<file path="src/rtl/fetch_pkg.sv">
// Shared definitions for the instruction fetch sequencer: the state
// encoding, the fetch stride and the default boot address.
package fetch_pkg;

  typedef enum logic [2:0] {
    ST_BOOT = 3'd0,
    ST_REQ  = 3'd1,
    ST_WAIT = 3'd2,
    ST_HOLD = 3'd3,
    ST_HALT = 3'd4
  } fetch_state_e;

  localparam int unsigned INSTR_BYTES      = 4;
  localparam logic [31:0] DEFAULT_RESET_PC = 32'h0000_0000;

  // Redirect targets may carry junk in the low bits; fetch is word-only.
  function automatic logic [31:0] align_word(input logic [31:0] addr);
    return {addr[31:2], 2'b00};
  endfunction

endpackage

</file>
<file path="src/rtl/fetch_pc_reg.sv">
// Program counter register: synchronous reset, load (redirect/boot)
// and sequential increment. Load has priority over increment.
module fetch_pc_reg
  import fetch_pkg::*;
#(
  parameter logic [31:0] RESET_PC = DEFAULT_RESET_PC
) (
  input  logic        clk,
  input  logic        rst,
  input  logic        load_i,
  input  logic [31:0] load_val_i,
  input  logic        inc_i,
  output logic [31:0] pc_o
);

  logic [31:0] pc_q;
  logic [31:0] pc_d;

  always_comb begin
    pc_d = pc_q;
    if (load_i) begin
      pc_d = load_val_i;
    end else if (inc_i) begin
      pc_d = pc_q + 32'(INSTR_BYTES);
    end
  end

  always_ff @(posedge clk) begin
    if (rst) begin
      pc_q <= RESET_PC;
    end else begin
      pc_q <= pc_d;
    end
  end

  assign pc_o = pc_q;

endmodule

</file>
<file path="src/rtl/fetch_seq.sv">
// Instruction fetch sequencer: one outstanding memory request, holds the
// returned instruction for decode, handles redirects and self-loop halt.
module fetch_seq
  import fetch_pkg::*;
#(
  parameter logic [31:0] RESET_PC = DEFAULT_RESET_PC
) (
  input  logic        clk,
  input  logic        rst,
  output logic        imem_req_valid,
  output logic [31:0] imem_req_addr,
  input  logic        imem_req_ready,
  input  logic        imem_rsp_valid,
  input  logic [31:0] imem_rsp_data,
  output logic        if_valid,
  output logic [31:0] if_pc,
  output logic [31:0] if_instr,
  input  logic        if_ready,
  input  logic        redir_valid,
  input  logic [31:0] redir_target,
  input  logic [31:0] redir_src_pc,
  output logic        halted,
  output logic [2:0]  dbg_state_o
);

  localparam logic [2:0] BOOT = ST_BOOT;
  localparam logic [2:0] REQ  = ST_REQ;
  localparam logic [2:0] WAIT = ST_WAIT;
  localparam logic [2:0] HOLD = ST_HOLD;
  localparam logic [2:0] HALT = ST_HALT;

  logic [2:0]  state_q, state_d;
  logic        kill_q, kill_d;
  logic [31:0] if_pc_q, if_instr_q;
  logic [31:0] pc;
  logic        pc_load, pc_inc, rsp_latch;
  logic [31:0] pc_load_val;
  logic [31:0] redir_tgt;
  logic        self_loop;

  assign redir_tgt = align_word(redir_target);
  assign self_loop = redir_valid && (redir_tgt == redir_src_pc);

  fetch_pc_reg #(.RESET_PC(RESET_PC)) u_pc (
    .clk        (clk),
    .rst        (rst),
    .load_i     (pc_load),
    .load_val_i (pc_load_val),
    .inc_i      (pc_inc),
    .pc_o       (pc)
  );

  // Both handshakes transfer on a rising edge where valid && ready; a
  // valid source holds its payload stable until that edge (or a redirect).
  always_comb begin
    state_d     = state_q;
    kill_d      = kill_q;
    pc_load     = 1'b0;
    pc_load_val = redir_tgt;
    pc_inc      = 1'b0;
    rsp_latch   = 1'b0;
    case (state_q)
      BOOT: begin
        pc_load     = 1'b1;
        pc_load_val = RESET_PC;
        kill_d      = 1'b0;
        state_d     = REQ;
      end
      REQ: begin
        if (redir_valid) begin
          pc_load = 1'b1;
        end
        if (imem_req_ready) begin
          state_d = WAIT;
          kill_d  = redir_valid;
        end
      end
      WAIT: begin
        if (redir_valid) begin
          pc_load = 1'b1;
          kill_d  = 1'b1;
        end
        // A killed response still has to drain before a new request goes out.
        if (imem_rsp_valid) begin
          kill_d = 1'b0;
          if (kill_q || redir_valid) begin
            state_d = REQ;
          end else begin
            rsp_latch = 1'b1;
            state_d   = HOLD;
          end
        end
      end
      HOLD: begin
        if (redir_valid) begin
          pc_load = 1'b1;
          state_d = REQ;
        end else if (if_ready) begin
          pc_inc  = 1'b1;
          state_d = REQ;
        end
      end
      HALT: begin
        state_d = HALT;
      end
      default: begin
        state_d = BOOT;
      end
    endcase
    if (self_loop && (state_q != HALT)) begin
      state_d   = HALT;
      kill_d    = 1'b0;
      pc_load   = 1'b0;
      pc_inc    = 1'b0;
      rsp_latch = 1'b0;
    end
  end

  always_ff @(posedge clk) begin
    if (rst) begin
      state_q    <= BOOT;
      kill_q     <= 1'b0;
      if_pc_q    <= '0;
      if_instr_q <= '0;
    end else begin
      state_q <= state_d;
      kill_q  <= kill_d;
      if (rsp_latch) begin
        if_pc_q    <= pc;
        if_instr_q <= imem_rsp_data;
      end
    end
  end

  assign imem_req_valid = (state_q == REQ);
  assign imem_req_addr  = imem_req_valid ? pc : '0;
  assign if_valid       = (state_q == HOLD);
  assign if_pc          = if_pc_q;
  assign if_instr       = if_instr_q;
  assign halted         = (state_q == HALT);
  assign dbg_state_o    = state_q;

endmodule

</file>
<file path="config.mk">
export PLATFORM = asap7
export DESIGN_NAME = fetch_seq
export DESIGN_NICKNAME = d
export VERILOG_FILES = /design/src/rtl/fetch_pkg.sv /design/src/rtl/fetch_pc_reg.sv /design/src/rtl/fetch_seq.sv
export SDC_FILE = /design/constraint.sdc
export NUM_CORES = 1
export LEC_CHECK = 0
export ABC_AREA = 1
export BUFFER_PORTS_ARGS = -buffer_cell BUFx4_ASAP7_75t_R
export CAP_MARGIN = 10
export CELL_PAD_IN_SITES_DETAIL_PLACEMENT = 1
export CELL_PAD_IN_SITES_GLOBAL_PLACEMENT = 1
export CORE_MARGIN = 1.5
export CORE_UTILIZATION = 30
export CORNER = TC
export DETAILED_ROUTE_END_ITERATION = 10
export PLACE_DENSITY_LB_ADDON = 0.1
export SETUP_SLACK_MARGIN = 5.0
export SYNTH_ARGS = -nofsm -noshare
export SYNTH_HDL_FRONTEND = slang
export SYNTH_SLANG_ARGS = --single-unit
</file>
<file path="constraint.sdc">
# times in ps, capacitances in fF
create_clock -name clk -period 590 [get_ports clk]
set_input_delay 29.5 -clock clk [delete_from_list [all_inputs] [get_ports clk]]
set_output_delay 29.5 -clock clk [all_outputs]
set_load 10 [all_outputs]
</file>
## Yosys cells after proc, flatten, opt, wreduce, memory -nomap -nowiden

Index checks and enable logic that the tools add are counted.

- Register bits after elaboration: 100
- Logic and storage cells: 57

- Reductions and logical operators: 11
- Mux-type cells: 26
- Add/subtract/negate cells: 1
- Eq/ne operators: 13

Operators by type and width:

| operator | number |
|---|---|
| $mux W32 | 4 |
| $add A32 B3 Y32 const B | 1 |
| $eq A32 B32 Y1 | 1 |
| $mux W3 | 5 |
| $pmux W3 S5 | 1 |
| $mux W1 | 13 |
| $ne A3 B3 Y1 const B | 3 |
| $reduce_and A3 Y1 | 3 |
| $eq A3 B2 Y1 const B | 2 |
| $ne A3 B1 Y1 const B | 2 |
| $ne A4 B1 Y1 const B | 1 |
| $eq A3 B1 Y1 const B | 1 |
| $eq A3 B3 Y1 const B | 1 |
| $logic_not A3 Y1 | 1 |
| $pmux W1 S3 | 1 |
| $reduce_bool A3 Y1 | 1 |
| $reduce_or A3 Y1 | 1 |
| $logic_and A1 B1 Y1 | 2 |
| $mux W2 | 1 |
| $ne A2 B1 Y1 const B | 1 |
| $ne A2 B2 Y1 const B | 1 |
| $pmux W1 S2 | 1 |
| $reduce_bool A2 Y1 | 1 |
| $reduce_or A2 Y1 | 1 |
| $logic_or A1 B1 Y1 | 1 |

## Longest topological paths before layout

Gate-level depths: netlist of run 1.

- Word-level depth: 6
- Depth in mapped cells: 13

## By module

A second synthesis of run 1 with hierarchy kept.

- Cell total of the unflattened synthesis: 845
- Area, all modules: 101.462 µm²

Modules (own cells, without submodules):

| module | cells an instance | seq. area each (µm²) | area each (µm²) | times used |
|---|---|---|---|---|
| fetch_seq | 526 | 19.829 | 64.589 | 1 |
| fetch_pc_reg | 319 | 9.331 | 36.873 | 1 |

## Worst setup path before layout of run 1

No wires, ideal clock.

- Path type: register to register
- Start: register state_q[0] (netlist: dbg_state_o[0])
- End: register u_pc.pc_q[10] (netlist: u_pc.pc_o[10])
- Arrival time: 319.2 ps
- Path buffers: 2
- Slack: 250.1 ps
- Stages on the path, launching flop included: 10
- Required time: 569.3 ps
- Path through: DFFHQNx1 -> INVx1 -> AND3x1 -> BUFx6f -> AND3x4 -> INVx4 -> BUFx3 -> OAI21x1 -> NAND2x1 -> AOI21x1

- Cells in the longest elaborated chain, start to end: 5
- Elaborated cells between the ends (all ways): 14
- Those cells by class: eq/ne (4); mux (6); reduce/logical (4)

Ends and longest elaborated chain:

| what | RTL line | RTL |
|---|---|---|
| start, declared | fetch_seq.sv:32 | `logic [2:0] state_q, state_d;` |
| start signal, assigned | fetch_seq.sv:126 | `state_q <= state_d;` |
| $eq A3 B2 Y1 (*) | n/a |  |
| net if_valid | fetch_seq.sv:15 | `output logic if_valid,` |
| $reduce_or A3 Y1 (no line) | n/a |  |
| $pmux W1 S2 | fetch_seq.sv:62 | `case (state_q)` |
| $mux W1 | fetch_seq.sv:110 | `if (self_loop && (state_q != HALT)) begin` |
| $mux W32 / $reduce_bool A2 Y1 (equally long branches) | n/a |  |
| end signal, assigned | fetch_pc_reg.sv:32 | `pc_q <= pc_d;` |
| end, declared | fetch_pc_reg.sv:16 | `logic [31:0] pc_q;` |

Mark *: on every way through the listed nets, which the timed path passes. The rest lies on a longest branch.
A chain may end at the register's enable or synchronous reset.

## Final worst setup path of run 1

- Start: register state_q[1] (netlist: dbg_state_o[1])
- End: output imem_req_addr[27]

- Cells in the longest elaborated chain, start to end: 2

Ends and longest elaborated chain:

| what | RTL line | RTL |
|---|---|---|
| $eq A3 B1 Y1 | fetch_seq.sv:135 | `assign imem_req_valid = (state_q == REQ);` |
| $mux W32 | fetch_seq.sv:136 | `assign imem_req_addr = imem_req_valid ? pc : '0;` |
| end, declared | fetch_seq.sv:11 | `output logic [31:0] imem_req_addr,` |

No other way between the ends.

==> results of run 1 <==
==> what timing repair did <==
action / CTS / global route
hold endpoints to repair: 38 / 0
setup endpoints to repair: 0 / 0
hold buffers: 40 / 0
setup buffers: 0 / 0
==> cell usage after synthesis (2+ instances only) <==
master / instances
AND3x1: 4
NAND2x1: 162
INVx4: 2
BUFx3: 8
XOR2x2: 19
OR2x2: 2
OAI21x1: 62
OA211x2: 62
BUFx6f: 7
XNOR2x1: 17
NOR3x1: 3
AOI21x1: 35
AO21x1: 9
BUFx16f: 2
NOR2x1: 77
NAND3x1: 7
NAND2x2: 4
NOR2x2: 9
INVx2: 2
DFFHQNx1: 96
OA21x2: 4
INVx1: 133
XNOR2x2: 14
BUFx2: 25
BUFx12f: 5
AND2x2: 9
==> metal layers <==
metal	vias to the layer above	GRT usage, %	part of all wire, %
M7	-	0	0
M6	0	0	0
M5	0	2.04	3.8
M4	104	2.65	7.2
M3	278	12.8	43
M2	3722	16.8	46
M1	2828	-	-
==> area by class of cell <==
class / count / area [um^2]
fillers: 1960 / 192
multi-input cells: 505 / 54.6
flip-flops and latches: 96 / 28.0
repair buffers: 243 / 23.7
inverters: 138 / 6.20
well taps: 130 / 3.79
clock buffers: 11 / 1.56
clock inverters: 5 / 0.627
tie cells: 4 / 0.175
==> worst max-delay path, stage by stage (launching register included) <==
cell      delay, ps
DFFHQNx1         81
INVx3            25
OR3x1            52
BUFx3            70
NOR2x1           24
BUFx4            41
==> per-stage QoR <==
| step | hold slack (ps) | setup slack [ps] |
|---|---|---|
| after floorplan | 37.8 | 250 |
| after global placement | 66.6 | 231 |
| after detailed placement | 66.1 | 232 |
| after CTS | 1.76 | 173 |
| after global routing | 2.07 | 157 |
| final | 3.71 | 173 |
==> worst min path at each step <==
stage | endpoint | slack (ps) | cells past startpoint
6_report | u_pc.pc_o[17] | 4 | 5
2_1_floorplan | u_pc.pc_o[5] | 38 | 2
3_3_place_gp | u_pc.pc_o[5] | 67 | 3
3_5_place_dp | kill_q | 66 | 2
5_1_grt | u_pc.pc_o[5] | 2 | 4
4_1_cts | u_pc.pc_o[18] | 2 | 5
==> cells by family after synthesis <==
family	count (synthesis)	share of synthesized area (%)
buffers and inverters	186	12.5
XOR/XNOR	50	8.75
other	1	0.0463
AND/OR/NAND/NOR	281	27.8
AO/OA/AOI/OAI	174	21.3
flip-flops	96	29.6
==> registers in the layout, indices dropped and copies added, names as in the netlist <==
register / count
if_instr: 32
dbg_state_o: 3
if_pc: 30
u_pc.pc_o: 30
kill_q: 1
==> report_power, final <==
part / internal [mW] / total (mW) / leakage, nW / switching (mW)
Sequential: 0.214 / 0.235 / 21.3 / 0.0201
Clock: 0.0584 / 0.139 / 2.94 / 0.0808
Combinational: 0.0884 / 0.224 / 88.3 / 0.135
==> results by group, run 1 <==
Outcome
  – Status: complete, no violations

Floorplanning
  – I/O pin count: 204
  – Initial Util: 30.4%
  – Full die area: 430 um^2
  – CORE AREA: 311 um^2
  – # rows: 65
  – Chip Height: 20.7 um
  – Chip width: 20.7 um

Job
  – Max Cap Viol: 0

Global route
  – Largest net degree at the start of global routing: 79
  – First-pass GRT wire length: 3830 um
  – Vias in the first global route: 6977
  – Total track usage: 7.01%
  – Gr ovfl total: 0

Critical path
  – Worst EP arrival: 387 ps
  – CP Capture Type: output port
  – Crit path launch type: register
  – Launching point of the worst reg2reg path: dbg_state_o[2]
  – Reg2reg end: if_pc[19]
  – Critical path type: register to output port
  – Critical path endpoint: imem_req_addr[27]
  – Critical Path Source: dbg_state_o[1]
  – Worst EP required: 561 ps
  – Reg2Reg Setup Slack: 203 ps
  – Worst-path maximum fanout: 27
  – Worst R2R Path Depth: 6

Drt
  – Vias post-DR: 6932
  – DRC violations left: 0
  – M2 wire length: 1140 um
  – Final wirelength: 2470 um
  – DRT antenna net count: 0
  – Vias/cell: 6.12
  – Wire length per cell: 2.18 um
  – Routed wl M4: 179 um
  – DR WL M3: 1060 um
  – DR iter-0 viols: 92
  – DR pass1 iterations: 3

Yosys
  – Ys Warns: 1
  – Top_reg_cell synth: DFFHQNx1
  – Asr flop ratio synth: 0%
  – Top cells by area, synth: DFFHQNx1 (30%), NAND2x1 (15%), OA211x2 (7.7%)
  – Largest area contributor in the netlist: DFFHQNx1
  – Synth Cell Area: 94.5 um^2
  – Cells after Synth: 788
  – Yosys reg bits: 96
  – Count of cell types in the netlist: 35
  – Share of the synthesized area in the top cell type: 29.6%
  – Mean post-synth cell area: 0.120 um^2
  – Register area share after synthesis: 29.6%

Hold path
  – Hold path start: redir_target[17]
  – HP Class: primary input to register

STA
  – Setup TNS: 0 ps
  – Tmin final: 417 ps
  – # setup viols final: 0
  – Fin. max-slew vios: 0
  – Final hold vios: 0
  – Fmax: 2400 MHz
  – Final Cycle Share: 70.7%
  – RSZ-0062 raised after global routing: false
  – Slew HR: 33.8%
  – Clock skew: 7.10 ps
  – Worst Tran Pin Value: 212 ps

Clocking
  – Post-cts resize count: 0
  – H-tree depth: 3
  – Worst skew pair latency: 71 ps
  – Reg clk slew, reported paths: 36 ps
  – CTS buffer count: 9
  – TritonCTS Sinks: 96
  – Clock buffer depth: 2
  – Root Driver: BUFx4
  – CTS tree: built

Cells and area
  – Design Area, Final: 119 um^2
  – Net count, final: 1099
  – Most common cell after layout, fill and taps aside: BUFx4
  – Share of cells above drive strength 1: 38.8%
  – P&R area growth vs syn: 25.5%
  – ANT cells: 0
  – Final core occ: 38.2%
  – Commonest non-fill, non-tap cells in the layout: BUFx4 (206), NAND2x1 (162), INVx1 (132)
  – Final Non-Filler Cells: 1132

Pwr
  – Cell area power density: 5040 nW/um^2
  – Overall power: 0.597 mW
  – Pleak: 113 nW
  – Max IR drop VDD: 0.00183 V

Place
  – Final GP Congestion: 0.548
  – IO buf count: 197
  – Post-DP Area: 114 um^2
  – Placed Cells: 1076
  – Post-DP HPWL: 1880 um
(Power assumes the default switching activity.)
==> run 2, diff against run 1 <==
--- a/config.mk
+++ b/config.mk
@@ -5,7 +5,7 @@
 export SDC_FILE = /design/constraint.sdc
 export NUM_CORES = 1
 export LEC_CHECK = 0
-export ABC_AREA = 1
+export ABC_AREA = 0
 export BUFFER_PORTS_ARGS = -buffer_cell BUFx4_ASAP7_75t_R
 export CAP_MARGIN = 10
 export CELL_PAD_IN_SITES_DETAIL_PLACEMENT = 1
==> constraint.sdc (replaced) <==
# times in ps, capacitances in fF
create_clock -name clk -period 370 [get_ports clk]
set_input_delay 18.5 -clock clk [delete_from_list [all_inputs] [get_ports clk]]
set_output_delay 18.5 -clock clk [all_outputs]
set_load 10 [all_outputs]
==> run 2 against run 1 <==
First-iteration DRC count rose by 130%. Sequential share of layout area up 1.5 points. Sequential cell count unchanged. Largest cell class unchanged. Largest power group unchanged. Highest routed layer unchanged.
==> results by group, run 2 <==
Floorplanning
  – I/O pin count: 204 (unchanged)
  – Chip width: 19.6 um (was 20.7 um)
  – Initial Util: 30.8% (was 30.4%)
  – CORE AREA: 268 um^2 (was 311 um^2)
  – Chip Height: 19.6 um (was 20.7 um)
  – Full die area: 383 um^2 (was 430 um^2)
  – # rows: 60 (was 65)

Yosys
  – Share of the synthesized area in the top cell type: 34.0% (was 29.6%)
  – Mean post-synth cell area: 0.122 um^2 (was 0.120 um^2)
  – Top cells by area, synth: DFFHQNx1 (34%), OA211x2 (10%), AO21x1 (7.9%) (was DFFHQNx1 (30%), NAND2x1 (15%), OA211x2 (7.7%))
  – Ys Warns: 1 (unchanged)
  – Most frequent cell after synthesis: INVx1 (was NAND2x1)
  – Largest area contributor in the netlist: DFFHQNx1 (unchanged)
  – Commonest cells in the netlist: INVx1 (107), DFFHQNx1 (96), AO21x1 (74), OA211x2 (74), BUFx2 (48) (was NAND2x1 (162), INVx1 (133), DFFHQNx1 (96))
  – Top_reg_cell synth: DFFHQNx1 (unchanged)
  – Cells after Synth: 677 (was 788)
  – Count of cell types in the netlist: 36 (was 35)
  – Register area share after synthesis: 34.0% (was 29.6%)
  – Asr flop ratio synth: 0% (unchanged)
  – Yosys reg bits: 96 (unchanged)
  – Synth Cell Area: 82.3 um^2 (was 94.5 um^2)

Critical path
  – Crit-path cells: BUFx3 -> OR3x1 -> INVx1 -> BUFx4f -> AND2x2 -> BUFx4 (was INVx3 -> OR3x1 -> BUFx3 -> NOR2x1 -> BUFx4)
  – Family with the most delay on the worst path: buffers and inverters (unchanged)
  – WP buf/inv: 4 (was 3)
  – Critical path type: register to output port (unchanged)
  – Worst EP required: 352 ps (was 561 ps)
  – CP Capture Type: output port (unchanged)
  – Crit path launch type: register (unchanged)
  – Critical path's slowest cell: DFFHQNx1 (unchanged)
  – Largest stage delay on the critical path: 59 ps (was 81 ps)
  – Worst EP arrival: 329 ps (was 387 ps)
  – Worst-path maximum fanout: 32 (was 27)

Outcome
  – Status: complete, no violations (unchanged)

Clocking
  – H-tree depth: 3 (unchanged)
  – Root Driver: BUFx4 (unchanged)
  – Clock buffer depth: 2 (unchanged)
  – TritonCTS Sinks: 96 (unchanged)
  – Reg clk slew, reported paths: 31 ps (was 36 ps)
  – CTS buffer count: 9 (unchanged)
  – Worst skew pair latency: 67 ps (was 71 ps)
  – CTS tree: built (unchanged)

STA
  – RSZ-0062 raised after global routing: false (unchanged)
  – Worst Tran Pin Value: 133 ps (was 212 ps)
  – Tmin final: 348 ps
  – Setup TNS: 0 ps (unchanged)
  – Clock skew: 5.46 ps (was 7.10 ps)
  – Final Cycle Share: 94.1%
  – Final hold vios: 0 (unchanged)
  – Fin. max-slew vios: 0 (unchanged)
  – Slew HR: 58.4% (was 33.8%)
  – # setup viols final: 0 (unchanged)
  – Fmax: 2870 MHz

Drt
  – Final wirelength: 2700 um (was 2470 um)
  – DRT antenna net count: 0 (unchanged)
  – DRC violations left: 0 (unchanged)
  – DR pass1 iterations: 4 (was 3)
  – DR iter-0 viols: 207 (was 92)
  – Vias post-DR: 7371 (was 6932)
  – Vias/cell: 6.95 (was 6.12)
  – Wire length per cell: 2.54 um (was 2.18 um)

Cells and area
  – Number of flip-flops in the largest register: 32 (unchanged)
  – Commonest non-fill, non-tap cells in the layout: BUFx4 (206), INVx1 (106), DFFHQNx1 (95) (was BUFx4 (206), NAND2x1 (162), INVx1 (132))
  – Fillers: 1745 (was 1960)
  – Most common cell after layout, fill and taps aside: BUFx4 (unchanged)
  – Share of cells above drive strength 1: 54.7% (was 38.8%)
  – Net count, final: 1039 (was 1099)
  – ANT cells: 0 (unchanged)
  – P&R area growth vs syn: 35.6% (was 25.5%)

Pwr
  – Max IR drop VDD: 0.00275 V (was 0.00183 V)
  – Pleak: 118 nW (was 113 nW)
  – Overall power: 0.861 mW (was 0.597 mW)
  – Cell area power density: 7710 nW/um^2 (was 5040 nW/um^2)

Place
  – Final GP Congestion: 0.560 (was 0.548)
  – IO buf count: 197 (unchanged)
  – Post-DP HPWL: 1980 um (was 1880 um)

Hold path
  – HP Class: primary input to register (unchanged)

Global route
  – Vias in the first global route: 6936 (was 6977)
  – Largest net degree at the start of global routing: 63 (was 79)
  – First-pass GRT wire length: 4040 um (was 3830 um)
  – Total track usage: 8.22% (was 7.01%)
  – Gr ovfl total: 0 (unchanged)

Job
  – Max Cap Viol: 0 (unchanged)
## run 2: cell types whose count changed in the layout (fill, tap and decap cells not counted), sizes merged, moves of 26 or more
cell / change
AND3: +26
INV: -32
AO21: +66
NAND2: -152
AOI21: -32
OAI21: -61
AND2: +31
BUF: +60
NOR2: -73
## run 2: final timing paths
kind / start / end / slack (ps) / cells after the start
setup / recovery: dbg_state_o[0] / imem_req_addr[30] / 22 / 6
hold / removal: redir_target[10] / u_pc.pc_o[10] / 6 / 3
setup reg to reg: dbg_state_o[1] / u_pc.pc_o[15] / 35 / 8
hold reg to reg: kill_q / kill_q / 69 / 2
## run 2: metrics by stage
step	hold WS (ps)	utilization (%)	std cells	instance area (um^2)	setup WS, ps
6_report	5.64	41.7	1061	112	22.0
3_3_place_gp	51.0	38.5	957	103	41.6
2_1_floorplan	32.1	-	680	82.5	56.7
5_1_grt	0.696	41.7	1061	112	6.83
3_5_place_dp	51.8	38.5	957	103	38.8
4_1_cts	0.0230	40.9	1032	110	16.6
## run 2: tightest hold or removal path, cell delays in order
cell,delay (ps)
BUFx4,23
AND3x1,21
OA31x2,25
## run 2: cells by family (layout without fill, tap and decap cells)
| kind of cell | after synthesis | in the layout | synth area share (%) |
|---|---|---|---|
| flip-flops | 96 | 96 | 34.0 |
| buffers and inverters | 164 | 425 | 11.2 |
| other | 1 | 4 | 0.0531 |
| AND/OR/NAND/NOR | 170 | 170 | 19.2 |
| AO/OA/AOI/OAI | 208 | 208 | 28.1 |
| XOR/XNOR | 38 | 38 | 7.42 |
## run 2: final cells by class
| class | instances | area [um^2] | share of cell area (%) |
|---|---|---|---|
| sequential | 96 | 28.0 | 25.1 |
| tap | 120 | 3.50 | 3.13 |
| multi-input combinational | 416 | 45.1 | 40.3 |
| clock buffer | 12 | 1.68 | 1.50 |
| timing repair buffer | 302 | 28.2 | 25.3 |
| tie | 4 | 0.175 | 0.157 |
| inverter | 108 | 4.77 | 4.27 |
| clock inverter | 3 | 0.248 | 0.222 |
## run 2: timing repair
action / 4_1_cts / 5_1_grt
hold buffers: 58 / 29
setup buffers: 2 / 0
gates resized for setup: 2 / 1
pin swaps: 0 / 0
endpoints found under the setup margin: 31 / 21
endpoints found under the hold margin: 55 / 29
## run 2: metal layers
layer  vias up  GRT usage [%]  routed length [um]  part of all wire (%)
M7           -              0                   0                     0
M1        2849              -                   -                     -
M4          86           3.87                 289                    11
M3         440           15.4                1210                    45
M2        3996           19.1                1120                    41
M5           0           1.90                  83                   3.1
M6           0              0                   0                     0
## run 2: power by group
part,switching [mW],leakage [nW],internal (mW)
registers,0.0137,21.3,0.338
clock network,0.111,2.52,0.0911
logic,0.166,94.1,0.141
